[config.mk]
export PLATFORM = ihp-sg13g2
export DESIGN_NAME = instruction_fetch
export DESIGN_NICKNAME = d
export VERILOG_FILES = /design/src/rtl/instruction_fetch.sv
export SDC_FILE = /design/constraint.sdc
export NUM_CORES = 1
export LEC_CHECK = 0
export BUFFER_PORTS_ARGS = -buffer_cell sg13g2_buf_2
export CAP_MARGIN = 25
export CELL_PAD_IN_SITES_DETAIL_PLACEMENT = 1
export CELL_PAD_IN_SITES_GLOBAL_PLACEMENT = 2
export CORE_AREA = 18 18 206 171
export DETAILED_ROUTE_END_ITERATION = 16
export DIE_AREA = 0 0 224 189
export PLACE_DENSITY_LB_ADDON = 0.3
export SYNTH_ARGS = -nofsm -noshare
export SYNTH_HDL_FRONTEND = slang
export SYNTH_SLANG_ARGS = --single-unit
[constraint.sdc]
create_clock -name clk -period 1.2 [get_ports clk]
set_clock_uncertainty 0.05 [all_clocks]
set_input_delay 0.06 -clock clk [delete_from_list [all_inputs] [get_ports clk]]
set_output_delay 0.06 -clock clk [all_outputs]
set_load 0.1 [all_outputs]
[src/rtl/instruction_fetch.sv]
// LC-3b instruction fetch: reads words over the memory handshake into a one-entry
// prefetch buffer and hands them to the IR with a single-cycle load strobe.
module instruction_fetch #(
  parameter logic [15:0] RESET_PC = 16'h0000
) (
  input  logic        clk,
  input  logic        reset,
  input  logic        fetch_req,
  input  logic        redirect,
  input  logic [15:0] redirect_pc,
  input  logic        mem_resp,
  input  logic [15:0] mem_rdata,
  output logic        mem_read,
  output logic [15:0] mem_address,
  output logic        ir_load,
  output logic [15:0] ir_data,
  output logic [15:0] inst_pc,
  output logic [15:0] pc_out,
  output logic [1:0]  dbg_state
);

  // Handshake: a read is issued while mem_read=1 with mem_address held stable; it
  // completes in the cycle mem_resp=1 and is never abandoned, even on redirect.
  typedef enum logic [1:0] {
    S_IDLE    = 2'd0,
    S_FETCH   = 2'd1,
    S_DISCARD = 2'd2
  } state_t;

  state_t      r_state;
  logic [15:0] r_fetch_pc;
  logic [15:0] r_req_addr;
  logic        r_buf_valid;
  logic [15:0] r_buf_data;
  logic [15:0] r_buf_pc;
  logic        r_ir_load;
  logic [15:0] r_ir_data;
  logic [15:0] r_inst_pc;
  logic [15:0] r_pc_out;

  state_t      w_state_nxt;
  logic [15:0] w_fetch_pc_nxt;
  logic [15:0] w_req_addr_nxt;
  logic        w_buf_valid_nxt;
  logic [15:0] w_buf_data_nxt;
  logic [15:0] w_buf_pc_nxt;
  logic        w_ir_load_nxt;
  logic [15:0] w_ir_data_nxt;
  logic [15:0] w_inst_pc_nxt;
  logic [15:0] w_pc_out_nxt;
  logic        w_consume;
  logic [15:0] w_redirect_pc;

  // The !r_ir_load term keeps a held fetch_req from delivering on back-to-back cycles.
  assign w_consume     = fetch_req & r_buf_valid & ~r_ir_load & ~redirect;
  assign w_redirect_pc = redirect_pc & 16'hFFFE;

  always_comb begin
    w_state_nxt     = r_state;
    w_fetch_pc_nxt  = r_fetch_pc;
    w_req_addr_nxt  = r_req_addr;
    w_buf_valid_nxt = r_buf_valid;
    w_buf_data_nxt  = r_buf_data;
    w_buf_pc_nxt    = r_buf_pc;
    w_ir_load_nxt   = 1'b0;
    w_ir_data_nxt   = r_ir_data;
    w_inst_pc_nxt   = r_inst_pc;
    w_pc_out_nxt    = r_pc_out;

    if (w_consume) begin
      w_ir_load_nxt   = 1'b1;
      w_ir_data_nxt   = r_buf_data;
      w_inst_pc_nxt   = r_buf_pc;
      w_pc_out_nxt    = r_buf_pc + 16'd2;
      w_buf_valid_nxt = 1'b0;
    end

    case (r_state)
      S_IDLE: begin
        if (redirect) begin
          w_fetch_pc_nxt = w_redirect_pc;
        end else if (!r_buf_valid || w_consume) begin
          w_req_addr_nxt = r_fetch_pc;
          w_state_nxt    = S_FETCH;
        end
      end
      S_FETCH: begin
        if (mem_resp && !redirect) begin
          w_buf_data_nxt  = mem_rdata;
          w_buf_pc_nxt    = r_req_addr;
          w_buf_valid_nxt = 1'b1;
          w_fetch_pc_nxt  = r_fetch_pc + 16'd2;
          w_state_nxt     = S_IDLE;
        end else if (redirect) begin
          w_fetch_pc_nxt = w_redirect_pc;
          w_state_nxt    = mem_resp ? S_IDLE : S_DISCARD;
        end
      end
      S_DISCARD: begin
        // The read in flight belongs to the old path; only its completion matters.
        if (redirect) w_fetch_pc_nxt = w_redirect_pc;
        if (mem_resp) w_state_nxt = S_IDLE;
      end
      default: w_state_nxt = S_IDLE;
    endcase

    if (redirect) w_buf_valid_nxt = 1'b0;
  end

  always_ff @(posedge clk) begin
    if (reset) begin
      r_state     <= S_IDLE;
      r_fetch_pc  <= RESET_PC;
      r_req_addr  <= RESET_PC;
      r_buf_valid <= 1'b0;
      r_buf_data  <= 16'h0000;
      r_buf_pc    <= 16'h0000;
      r_ir_load   <= 1'b0;
      r_ir_data   <= 16'h0000;
      r_inst_pc   <= 16'h0000;
      r_pc_out    <= RESET_PC;
    end else begin
      r_state     <= w_state_nxt;
      r_fetch_pc  <= w_fetch_pc_nxt;
      r_req_addr  <= w_req_addr_nxt;
      r_buf_valid <= w_buf_valid_nxt;
      r_buf_data  <= w_buf_data_nxt;
      r_buf_pc    <= w_buf_pc_nxt;
      r_ir_load   <= w_ir_load_nxt;
      r_ir_data   <= w_ir_data_nxt;
      r_inst_pc   <= w_inst_pc_nxt;
      r_pc_out    <= w_pc_out_nxt;
    end
  end

  assign mem_read    = (r_state != S_IDLE);
  assign mem_address = r_req_addr;
  assign ir_load     = r_ir_load;
  assign ir_data     = r_ir_data;
  assign inst_pc     = r_inst_pc;
  assign pc_out      = r_pc_out;
  assign dbg_state   = r_state;

endmodule

After elaboration in Yosys (flattened, before gate mapping)
Cells that the tools add are included.

Latch bits: 0. Memory bits (read-only): 0. Bits of input ports: 37. RAM bits: 0. Memories kept: 0. Bits in registers: 116.

Add/subtract/negate cells: 2. Eq/ne operators: 6. Magnitude comparators: 0. Reductions and logical operators: 12. Bitwise gates (word level): 5. Multipliers: 0. Shift operators: 0. Divide/modulo/power cells: 0. Mux-type cells: 14.

Operators with widths (number): $add 16x2->16 const B (2); $mux 16 (2); $pmux 16 s2 (1); $mux 2 (6); $ne 2x2->1 const B (3); $pmux 2 s3 (1); $mux 1 (4); $reduce_and 4->1 (1); $reduce_bool 2->1 (2); $reduce_or 2->1 (2); $and 1x1->1 (3); $ne 3x3->1 const B (1); $reduce_and 3->1 (1); $eq 2x1->1 const B (1); $eq 2x2->1 const B (1); $logic_not 1->1 (2); $logic_not 2->1 (1); $not 1->1 (2); $reduce_and 2->1 (1); $logic_and 1x1->1 (1); $logic_or 1x1->1 (1).

Longest topological paths before layout
Gate-level depths: netlist (run 1).

Depth after elaboration: 7. Gate-level depth with buffers: 7. Mapped depth without buffers: 4.

Worst setup path after synthesis (run 1)
No wires, ideal clock.

Path type: register -> register. Start: register r_state[1] (netlist: dbg_state[1]). End: register r_req_addr[10] (netlist: mem_address[10]). Clock period less this slack: 1.717 ns. Required time: 1.024 ns. Data arrival time: 1.541 ns. Setup slack: -0.517 ns. Cell stages (with the launch flop): 8. Cell sequence: dfrbpq_1 > buf_8 > or2_1 > or2_1 > buf_2 > buf_2 > o21ai_1 > a21oi_1.

Word-level cells in the longest chain between the ends: 2.

RTL lines: start: declaration (RTL line 30) `state_t r_state;`; start signal: assignment (RTL line 123) `r_state <= w_state_nxt;`; $logic_not 2->1 (RTL line 78) `case (r_state)`; $reduce_and 3->1 (no line); end signal: assignment (RTL line 125) `r_req_addr <= w_req_addr_nxt;`; end: declaration (RTL line 32) `logic [15:0] r_req_addr;`.

No other way between the ends. A chain may end at the register's enable or synchronous reset.

Worst setup path after layout (run 1)
Start: register r_fetch_pc[10]. End: register r_fetch_pc[15].

Word-level cells in the longest chain between the ends: 3.

RTL lines: start: declaration (RTL line 31) `logic [15:0] r_fetch_pc;`; start signal: assignment (RTL line 124) `r_fetch_pc <= w_fetch_pc_nxt;`; $add 16x2->16 (RTL line 92) `w_fetch_pc_nxt = r_fetch_pc + 16'd2;`; $mux 16 (RTL line 88) `if (mem_resp && !redirect) begin`; $pmux 16 s2 (RTL line 78).

No other way between the ends.

==> summary.log, run 1 <==
[run_status] result of the run finished with violations
[run_status] violated checks fanout limit
[power_and_ir_drop] power density over the cells 781 mW/mm^2
[run] MaxCap Viol Count 0
[sta] transition time at the pin with the least slew margin 0.353 ns
[sta] Slew Limit Fails 0
[min_path] start point of the worst min-delay path mem_rdata[10]
[worst_setup_path] required time of the critical path 1.37 ns
[min_path] depth of the worst hold-timing path 4
[sta] highest attainable clock frequency 853 MHz
[worst_setup_path] arrival time reported for the critical path endpoint 1.35 ns
[floorplan] die outline area 0.0423 sq mm
[placement] worst slack after detailed placement 0.0181 ns
[sta] Max-Slew Margin vs Limit 0.859
[worst_setup_path] setup slack of the worst register-to-register path 0.03 ns
[routing] DRT Wirelength 25,200 um
[routing] number of nets still failing antenna checks after routing 0
[routing] drt first pass iters 4
[yosys] area share of the largest cell type after synthesis 0.550
[floorplan] core outline area 0.0284 sq mm
[floorplan] number of tap instances 0
[sta] final setup margin 0.0275 ns
[placement] half-perimeter wire length after placement 19,400 um
[power_and_ir_drop] PnR Total Power 11.5 mW
[sta] period utilisation layout 0.977
[worst_setup_path] start of the worst register-to-register path r_fetch_pc[10]
[floorplan] site row count 40
[yosys] Post-Syn Instances 633
[cts] sink count of the clock tree 115
[worst_setup_path] RR Endpoint r_fetch_pc[15]
[global_route] total global routing overflow 0
[sta] number of max-fanout violations in the final report 1
[placement] count of buffers inserted at the top-level ports 103
[yosys] biggest area contributors in the synthesized netlist dfrbpq_1 (55%), nand2_1 (10%), a21oi_1 (8.9%)
[min_path] type of the worst min-delay path in2reg
[yosys] synthesized area divided by synthesized cell count 16.2 sq um
[cts] total clock buffers created by CTS 49
[worst_setup_path] Crit Path Class reg2reg
[yosys] most common flop cell mapped by yosys dfrbpq_1
[routing] post-DR wirelength/cell 25.2 um
[yosys] synthesis warning total 1
[yosys] Cell Area, Synth 0.0102 sq mm
[sta] Final Hold Vio Count 0
[sta] final number of setup-violating endpoints 0
[floorplan] starting density of the core 0.361
[routing] Post-route DRC 0
[finish] Antenna Diode Count 0
[global_route] number of antenna violations at the first check in global routing 0
[power_and_ir_drop] worst voltage drop across the vdd grid 13.1 mV
[min_path] Endpoint, Worst Hold r_buf_data[10]
[global_route] GRT Util Overall 0.0815
[finish] fraction of layout instances using a drive strength above 1 0.204
[cts] clock tree buffer depth 3
[cts] Clock Latency Late Sink 0.37 ns
[global_route] pin count of the biggest net entering global routing 17
[routing] routed vias/inst 5.33
[cts] clock slew at the register clock pins of the worst setup and hold paths 0.02 ns
[worst_setup_path] cell repeated most along the worst path nand4_1
[global_route] number of global-route vias before repair 5,986
[placement] RePlAce Congestion 0.513
[floorplan] floorplan die width 224 um
[worst_setup_path] endpoint kind of the worst setup timing path register
[yosys] commonest cells in the netlist nand2_1 (141), dfrbpq_1 (115), a21oi_1 (101)
[cts] root buffer cell buf_8
[worst_setup_path] CP max stage cell nor3_1
[power_and_ir_drop] static power due to leakage 853 nW
[yosys] number of register bits inferred by synthesis 115
[finish] number of nets in the final layout 1,028
[sta] unrepaired setup endpoints after global routing true
[yosys] cell accounting for the most synthesized area dfrbpq_1
[global_route] first-pass GRT wire length 40,300 um
[yosys] count of unique library cells instantiated by Yosys 32
[floorplan] I/O Pins 105
[routing] via count of the routed design 5,346
[worst_setup_path] CP Launch Type register
[floorplan] height of the die 189 um
[worst_setup_path] ordered cell list for the critical path nand4_1 > buf_1 > nor3_1 > nand2b_1 > nand4_1
[worst_setup_path] largest incremental delay on the critical path 0.22 ns
[cts] H-tree Lvls 5
[yosys] sequential share of the synthesized area 0.550
[worst_setup_path] highest net fanout along the worst path 5
[finish] Synth-to-Final Area Change 43.7%
[cts] TritonCTS clock tree built
[yosys] most common cell in the netlist nand2_1
[routing] Iter 0 DRT Violations 271
[sta] final critical-path required period 1.17 ns
[worst_setup_path] number of cell instances on the worst register-to-register path 5
==> sequential cells by signal, indices dropped and copies added (netlist names), 2 cells and up <==
name / flops
inst_pc: 16
ir_data: 16
mem_address: 16
r_buf_data: 16
r_buf_pc: 16
r_fetch_pc: 16
pc_out: 15
dbg_state: 2
==> worst max-delay path, delay by kind of cell, from the launching register on <==
family	cells	cell delay (ns)
buffers and inverters	1	0.16
and+or+nand+nor	4	0.62
DFF	1	0.20
==> kinds of logic (layout without fill, tap and decap cells) <==
| group | count (synthesis) | after routing | synth area share |
|---|---|---|---|
| flip-flops | 115 | 115 | 0.550 |
| AND/OR/NAND/NOR | 272 | 272 | 0.222 |
| other | 1 | 115 | 0.000708 |
| multiplexers | 2 | 2 | 0.00354 |
| AO/OA/AOI/OAI | 159 | 159 | 0.147 |
| buffers and inverters | 70 | 326 | 0.0565 |
| XOR/XNOR | 14 | 14 | 0.0198 |
==> repair_timing <==
action | CTS | global route
endpoints found under the hold margin | 36 | 0
endpoints found under the setup margin | 0 | 18
hold buffers | 35 | 0
setup buffers | 0 | 1
resized for setup | 0 | 9
==> stage by stage <==
step           instance area [sq um]  utilization  TNS [ns]  hold WS [ns]  cells
2_1_floorplan                  11200            -     -1.95        0.0687    747
4_1_cts                        14700        0.517         0         0.166   1002
6_report                       14700        0.519         0         0.185   1003
5_1_grt                        14700        0.519   -0.0337         0.185   1003
3_5_place_dp                   12500        0.441         0         0.184    904
3_3_place_gp                   12500        0.441         0         0.179    904
==> layout make-up <==
type / count / area, sq um
multi-input combinational: 447 / 4070
clock buffer: 50 / 1510
clock inverter: 13 / 70.8
timing repair buffer: 249 / 2520
sequential: 115 / 5640
inverter: 14 / 76.2
tie: 115 / 835
fill: 1965 / 13700
==> per-layer routing <==
layer	part of all wire	wire length, um	up-vias	global-route usage
Metal5	0.00083	21	-	0
Metal4	0.017	432	2	0.00270
Metal3	0.43	11000	78	0.128
Metal2	0.55	13800	2402	0.204
Metal1	-	-	2864	-
==> worst max-delay path by stage <==
| stage | to | from | cells past startpoint |
|---|---|---|---|
| after floorplan | mem_address[10] | dbg_state[1] | 7 |
| after global placement | r_fetch_pc[1] | dbg_state[0] | 6 |
| after detailed placement | r_fetch_pc[6] | r_fetch_pc[4] | 6 |
| after CTS | r_fetch_pc[6] | r_fetch_pc[4] | 6 |
| after global routing | r_fetch_pc[15] | r_fetch_pc[10] | 5 |
| final | r_fetch_pc[15] | r_fetch_pc[10] | 5 |
==> report_power, final <==
group          total (mW)  internal [mW]  switching [mW]
logic               0.601          0.229           0.372
clock network        5.56           3.98            1.57
registers            5.34           5.29          0.0436
total                11.5           9.51            1.99
==> cells in the final DEF, fill, tap and decap left out, types with 23 or more instances in the layout <==
cell type / n
dlygate4sd3_1: 35
a21oi_1: 101
nor2_1: 23
o21ai_1: 42
buf_1: 74
buf_2: 129
tiehi: 115
dfrbpq_1: 112
buf_8: 41
inv_1: 27
nand2_1: 140
nand3_1: 28
Power figures use the tool's default switching activity.
==> inputs of run 2 (changes only) <==
==> config.mk (replaced) <==
export PLATFORM = ihp-sg13g2
export DESIGN_NAME = instruction_fetch
export DESIGN_NICKNAME = d
export VERILOG_FILES = /design/src/rtl/instruction_fetch.sv
export SDC_FILE = /design/constraint.sdc
export NUM_CORES = 1
export LEC_CHECK = 0
export ABC_AREA = 1
export BUFFER_PORTS_ARGS = -buffer_cell sg13g2_buf_2
export CAP_MARGIN = 25
export CELL_PAD_IN_SITES_DETAIL_PLACEMENT = 1
export CELL_PAD_IN_SITES_GLOBAL_PLACEMENT = 2
export CORE_AREA = 18 18 200 167
export DETAILED_ROUTE_END_ITERATION = 16
export DIE_AREA = 0 0 218 185
export PLACE_DENSITY_LB_ADDON = 0.1
export SYNTH_ARGS = -nofsm -noshare
export SYNTH_HDL_FRONTEND = slang
export SYNTH_SLANG_ARGS = --single-unit
==> run 2 against run 1 <==
The run ends with fanout limit, setup timing unresolved. Fmax is 17% lower. Synthesized cell count decreased by 11%. Core utilization increased by 2.0 points. Via count decreased by 7.4%. Clock power is essentially flat. Sequential power rose by 1%. Total power increased by 2.6%. Critical path depth is 6 higher. Hold slack got worse by 0.13 ns.
==> summary.log, run 2 <==
[min_path] depth of the worst hold-timing path 5
[global_route] GRT Util Overall 0.0785
[sta] unrepaired setup endpoints after global routing true
[global_route] Metal3 Track Usage GR 0.123
[finish] Synth-to-Final Area Change 53.1%
[finish] Antenna Diode Count 0
[finish] number of nets in the final layout 1,003
[yosys] largest family of logic cells by synthesized area compound AO/OA/AOI/OAI gates
[global_route] number of global-route vias before repair 5,492
[finish] fill cell total of the finished layout 1,813
[cts] total clock buffers created by CTS 49
[cts] clock tree buffer depth 3
[yosys] synthesized area divided by synthesized cell count 16.7 sq um
[yosys] Cell Area, Synth 0.00942 sq mm
[global_route] number of antenna violations at the first check in global routing 0
[floorplan] floorplan die width 218 um
[run] MaxCap Viol Count 0
[yosys] most common flop cell mapped by yosys dfrbpq_1
[sta] final critical-path required period 1.42 ns
[yosys] compound-cell area share of the yosys netlist 0.221
[yosys] cell accounting for the most synthesized area dfrbpq_1
[cts] clock slew at the register clock pins of the worst setup and hold paths 0.02 ns
[yosys] most common cell in the netlist dfrbpq_1
[sta] Slew Limit Fails 0
[global_route] busiest layer in global routing Metal2
[sta] highest attainable clock frequency 704 MHz
[global_route] pin count of the biggest net entering global routing 17
[yosys] area share of the largest cell type after synthesis 0.598
[routing] number of nets still failing antenna checks after routing 0
[yosys] biggest area contributors in the synthesized netlist dfrbpq_1 (60%), o21ai_1 (11%), a21oi_1 (10%)
[sta] period utilisation layout 1.18
[routing] via count of the routed design 4,948
[routing] Post-route DRC 0
[worst_setup_path] highest net fanout along the worst path 3
[worst_setup_path] Crit Path Class reg2reg
[yosys] xor and xnor fraction of the mapped netlist area 0.0139
[routing] DRT Wirelength 23,200 um
[worst_setup_path] arrival time reported for the critical path endpoint 1.61 ns
[placement] count of buffers inserted at the top-level ports 103
[yosys] share of synthesized area spent on multiplexers 0
[worst_setup_path] number of cell instances on the worst register-to-register path 11
[placement] worst slack after detailed placement -0.261 ns
[yosys] synthesis warning total 1
[finish] highest-count cells in the layout ignoring fill and taps buf_2 (123), tiehi (115), o21ai_1 (113), buf_1 (106), dfrbpq_1 (106)
[floorplan] number of tap instances 0
[run_status] result of the run finished with violations
[global_route] Metal2 Usage GRT 0.199
[placement] RePlAce Congestion 0.505
[sta] final setup margin -0.220 ns
[finish] fraction of layout instances using a drive strength above 1 0.242
[yosys] count of unique library cells instantiated by Yosys 26
[power_and_ir_drop] PnR Total Power 11.8 mW
[cts] root buffer cell buf_8
[power_and_ir_drop] power density over the cells 818 mW/mm^2
[yosys] Post-Syn Instances 564
[global_route] global-route Metal4 utilization 0.00101
[sta] Final Hold Vio Count 0
[cts] Clock Latency Late Sink 0.37 ns
[floorplan] I/O Pins 105
[sta] final number of setup-violating endpoints 9
[finish] most common cell after layout, fill and taps aside buf_2
[power_and_ir_drop] static power due to leakage 780 nW
[yosys] number of register bits inferred by synthesis 115
[run_status] violated checks fanout limit, setup timing
[worst_setup_path] required time of the critical path 1.39 ns
[yosys] simple-gate share of the synthesized area 0.0935
[worst_setup_path] endpoint kind of the worst setup timing path register
[floorplan] height of the die 185 um
[min_path] type of the worst min-delay path in2reg
[cts] sink count of the clock tree 115
[cts] H-tree Lvls 5
[cts] TritonCTS clock tree built
[routing] routed vias/inst 5.06
[worst_setup_path] CP Launch Type register
[sta] number of max-fanout violations in the final report 1
[global_route] first-pass GRT wire length 36,300 um
[floorplan] die outline area 0.0403 sq mm
[routing] Iter 0 DRT Violations 212
[floorplan] site row count 39
[floorplan] core outline area 0.0267 sq mm
[yosys] sequential share of the synthesized area 0.598
[floorplan] starting density of the core 0.352
[global_route] total global routing overflow 0
[finish] utilization after layout 0.539
[sta] Max-Slew Margin vs Limit 0.907
[routing] drt first pass iters 4
[sta] transition time at the pin with the least slew margin 0.233 ns
[yosys] commonest cells in the netlist dfrbpq_1 (115), o21ai_1 (113), a21oi_1 (107)
[power_and_ir_drop] worst voltage drop across the vdd grid 9.77 mV
[routing] post-DR wirelength/cell 23.7 um
[placement] half-perimeter wire length after placement 17,800 um
-- run 2: per-stage QoR --
stage,instance area [sq um],hold WS (ns),std cells,setup TNS (ns)
floorplan,10400,0.132,678,-1.33
global placement,11900,0.221,860,-0.416
detailed placement,11900,0.219,860,-1.25
CTS,14300,0.0398,979,-1.35
global route,14400,0.0722,978,-3.18
finish,14400,0.0576,978,-1.42
-- run 2: cells by family (layout without fill, tap and decap cells) --
family          Yosys count  in the layout
flops                   115            115
buf+inv                 110            410
other cells               1            115
simple gates            102            102
compound gates          227            227
xor+xnor                  9              9
-- run 2: path summary, 6_finish.rpt --
path | startpoint | end | slack (ns)
max | r_fetch_pc[5] | r_fetch_pc[15] | -0.22
min | redirect | pc_out[14] | 0.06
min reg2reg | r_buf_data[1] | r_buf_data[1] | 0.24
max reg2reg | r_fetch_pc[5] | r_fetch_pc[15] | -0.22
-- run 2: layer usage --
metal	vias to the layer above	routed length (um)
Metal1	2700	-
Metal2	2209	13000
Metal3	39	9930
Metal4	0	239
Metal5	-	0
-- run 2: critical path, stage by stage, from the launching register on --
cell	delay [ns]
dfrbpq_2	0.19
nand2_2	0.07
nor2b_2	0.06
buf_1	0.07
nand3_1	0.13
nor3_2	0.12
nand3_1	0.13
nor3_2	0.16
nand2_1	0.11
nand2_2	0.05
nand3_1	0.09
a21oi_1	0.08
-- run 2: layout make-up --
class / instances / area [sq um] / area share
Tie cell: 115 / 835 / 0.0579
Timing Repair Buffer: 276 / 2720 / 0.189
Inverter: 71 / 414 / 0.0287
Clock inverter: 13 / 70.8 / 0.00491
Clock buffer: 50 / 1510 / 0.105
Multi-Input combinational cell: 338 / 3220 / 0.223
Sequential cell: 115 / 5650 / 0.392
-- run 2: power by group --
group | switching (mW) | total (mW) | internal (mW)
Clock | 1.56 | 5.55 | 3.98
Sequential | 0.0540 | 5.42 | 5.37
Combinational | 0.542 | 0.825 | 0.283
-- run 2: what timing repair did --
action,4_1_cts,5_1_grt
pin swaps,10,26
hold buffers,34,0
endpoints found under the setup margin,16,45
hold endpoints to repair,36,0
setup buffers,26,16
resized for setup,12,33
==> inputs of run 3 (changes only) <==
--- a/config.mk
+++ b/config.mk
@@ -10,9 +10,9 @@
 export CAP_MARGIN = 25
 export CELL_PAD_IN_SITES_DETAIL_PLACEMENT = 1
 export CELL_PAD_IN_SITES_GLOBAL_PLACEMENT = 2
-export CORE_AREA = 18 18 200 167
+export CORE_AREA = 18 18 181 184
 export DETAILED_ROUTE_END_ITERATION = 16
-export DIE_AREA = 0 0 218 185
+export DIE_AREA = 0 0 199 202
 export PLACE_DENSITY_LB_ADDON = 0.1
 export SYNTH_ARGS = -nofsm -noshare
 export SYNTH_HDL_FRONTEND = slang
==> constraint.sdc (replaced) <==
create_clock -name clk -period 1.4 [get_ports clk]
set_clock_uncertainty 0.05 [all_clocks]
set_input_delay 0.07 -clock clk [delete_from_list [all_inputs] [get_ports clk]]
set_output_delay 0.07 -clock clk [all_outputs]
set_load 0.1 [all_outputs]
==> run 3 against run 2 <==
The run ends with fanout limit unresolved. First-iteration DRC count down 20%. Cell area down 3.5%. Core utilization down 1.3 points. Total power down 15%. Count of clock-buffer cells in the layout unchanged. Hold slack worse by 0.0076 ns. Global-route usage down 0.078 points. Non-clock buffer count down 44. Fmax up 3.6%. Sequential power down 14%. Register-to-register slack better by 0.25 ns. Flip-flop and latch count unchanged. Critical endpoint is now pc_out[14].
==> summary.log, run 3 (synthesis results as in run 2) <==
[placement] RePlAce Congestion 0.527
[floorplan] starting density of the core 0.356
[floorplan] floorplan die width 199 um
[routing] Iter 0 DRT Violations 170
[sta] final number of setup-violating endpoints 0
[floorplan] core outline area 0.0264 sq mm
[worst_setup_path] CP Launch Type register
[sta] TNS Setup 0 ns
[routing] DRT Wirelength 23,000 um
[global_route] total global routing overflow 0
[run_status] violated checks fanout limit
[sta] Final Hold Vio Count 0
[sta] highest attainable clock frequency 730 MHz
[cts] clock tree buffer depth 3
[worst_setup_path] highest net fanout along the worst path 4
[sta] period utilisation layout 0.979
[finish] Synth-to-Final Area Change 47.7%
[power_and_ir_drop] static power due to leakage 790 nW
[cts] H-tree Lvls 5
[sta] Max-Slew Margin vs Limit 0.880
[cts] total clock buffers created by CTS 49
[routing] routed vias/inst 5.12
[routing] number of nets still failing antenna checks after routing 0
[finish] utilization after layout 0.526
[worst_setup_path] cell repeated most along the worst path nor3_2
[routing] post-DR wirelength/cell 24.7 um
[worst_setup_path] required time of the critical path 1.59 ns
[cts] sink count of the clock tree 115
[placement] standard cell area after detailed placement 0.0117 sq mm
[sta] final setup margin 0.0298 ns
[min_path] type of the worst min-delay path in2reg
[power_and_ir_drop] worst voltage drop across the vdd grid 15.9 mV
[finish] fill cell total of the finished layout 1,802
[worst_setup_path] arrival time reported for the critical path endpoint 1.56 ns
[floorplan] height of the die 202 um
[power_and_ir_drop] PnR Total Power 10.1 mW
[finish] post-layout instance area 0.0139 sq mm
[sta] unrepaired setup endpoints after global routing true
[finish] fraction of layout instances using a drive strength above 1 0.213
[worst_setup_path] Crit Path Class reg2reg
[floorplan] site row count 43
[routing] via count of the routed design 4,783
[cts] root buffer cell buf_8
[sta] transition time at the pin with the least slew margin 0.300 ns
[global_route] number of global-route vias before repair 5,292
[placement] half-perimeter wire length after placement 17,500 um
[worst_setup_path] largest incremental delay on the critical path 0.19 ns
[finish] Antenna Diode Count 0
[placement] count of buffers inserted at the top-level ports 103
[cts] clock slew at the register clock pins of the worst setup and hold paths 0.02 ns
[finish] highest-count cells in the layout ignoring fill and taps tiehi (115), buf_2 (115), o21ai_1 (113), dfrbpq_1 (110), a21oi_1 (107)
[routing] Post-route DRC 0
[floorplan] number of tap instances 0
[floorplan] I/O Pins 105
[finish] footprint of the multi-input gates 0.00315 sq mm
[global_route] pin count of the biggest net entering global routing 17
[cts] Clock Latency Late Sink 0.37 ns
[run] MaxCap Viol Count 0
[worst_setup_path] CP max stage cell dfrbpq_1
[sta] Final Hold Slack 0.0500 ns
[floorplan] die outline area 0.0402 sq mm
[finish] area occupied by registers 0.00564 sq mm
[routing] drt first pass iters 4
[run_status] result of the run finished with violations
[sta] Slew Limit Fails 0
[global_route] first-pass GRT wire length 35,700 um
[finish] non-filler cells in the finished layout 934
[global_route] GRT Util Overall 0.0777
[power_and_ir_drop] power density over the cells 724 mW/mm^2
[sta] number of max-fanout violations in the final report 1
[placement] worst slack after detailed placement -0.0136 ns
[cts] TritonCTS clock tree built
[finish] number of nets in the final layout 959
[worst_setup_path] endpoint kind of the worst setup timing path register
[placement] Placed Instances 832
[worst_setup_path] ordered cell list for the critical path inv_2 > nor3_2 > nand4_1 > nor3_2 > nand3_1 > nor3_2 > buf_1 > xnor2_1 > a21oi_1
[sta] final critical-path required period 1.37 ns
[global_route] number of antenna violations at the first check in global routing 0
==> run 3: cell count changes in the layout (fill, tap and decap cells not counted), moves of 5 or more <==
cell     delta
buf_1      -32
buf_2       -8
nand2_1     +7
nand2_2     -7
buf_8       -6
a21oi_1     +5
a21oi_2     -5
nor2_1      +5
nor2_2      -5
==> run 3: repair_timing <==
action                                 CTS  global route
hold buffers                            36             0
setup buffers                            0             5
endpoints found under the hold margin   35             0
setup endpoints to repair                2            26
cloned                                   0             0
pin swaps                                0             3
gates resized for setup                  2            12
==> run 3: layout make-up <==
class	count	share of cell area
repair buffers	232	0.166
clock inverters	13	0.00509
tie cells	115	0.0600
clock buffers	50	0.109
inverters	71	0.0287
flip-flops and latches	115	0.406
multi-input cells	338	0.226
==> run 3: layer usage <==
layer	up-vias	GRT usage	wire length, um
Metal5	-	0	0
Metal4	0	0.000968	198
Metal3	32	0.124	10100
Metal2	2135	0.192	12800
Metal1	2616	-	-
==> run 3: worst paths after layout <==
| kind | start | endpoint | slack, ns | cells after the start |
|---|---|---|---|---|
| worst max-delay path | r_buf_pc[3] | pc_out[14] | 0.03 | 9 |
| worst min-delay path | fetch_req | r_buf_valid | 0.05 | 6 |
| worst max register to register | r_buf_pc[3] | pc_out[14] | 0.03 | 9 |
| worst min register to register | r_buf_data[7] | r_buf_data[7] | 0.24 | 2 |
==> run 3: worst max-delay path, delay by kind of cell, from the launching register on <==
family,cells,cell delay [ns]
and+or+nand+nor,5,0.71
xor gates and xnor gates,1,0.08
buffers and inverters,2,0.16
AOI/OAI and AO/OA,1,0.07
DFF,1,0.19
==> run 3: power by group <==
part	internal, mW	total [mW]	switching (mW)
Clock	3.42	4.77	1.35
Sequential	4.60	4.65	0.0462
Combinational	0.209	0.658	0.449
Total	8.22	10.1	1.85
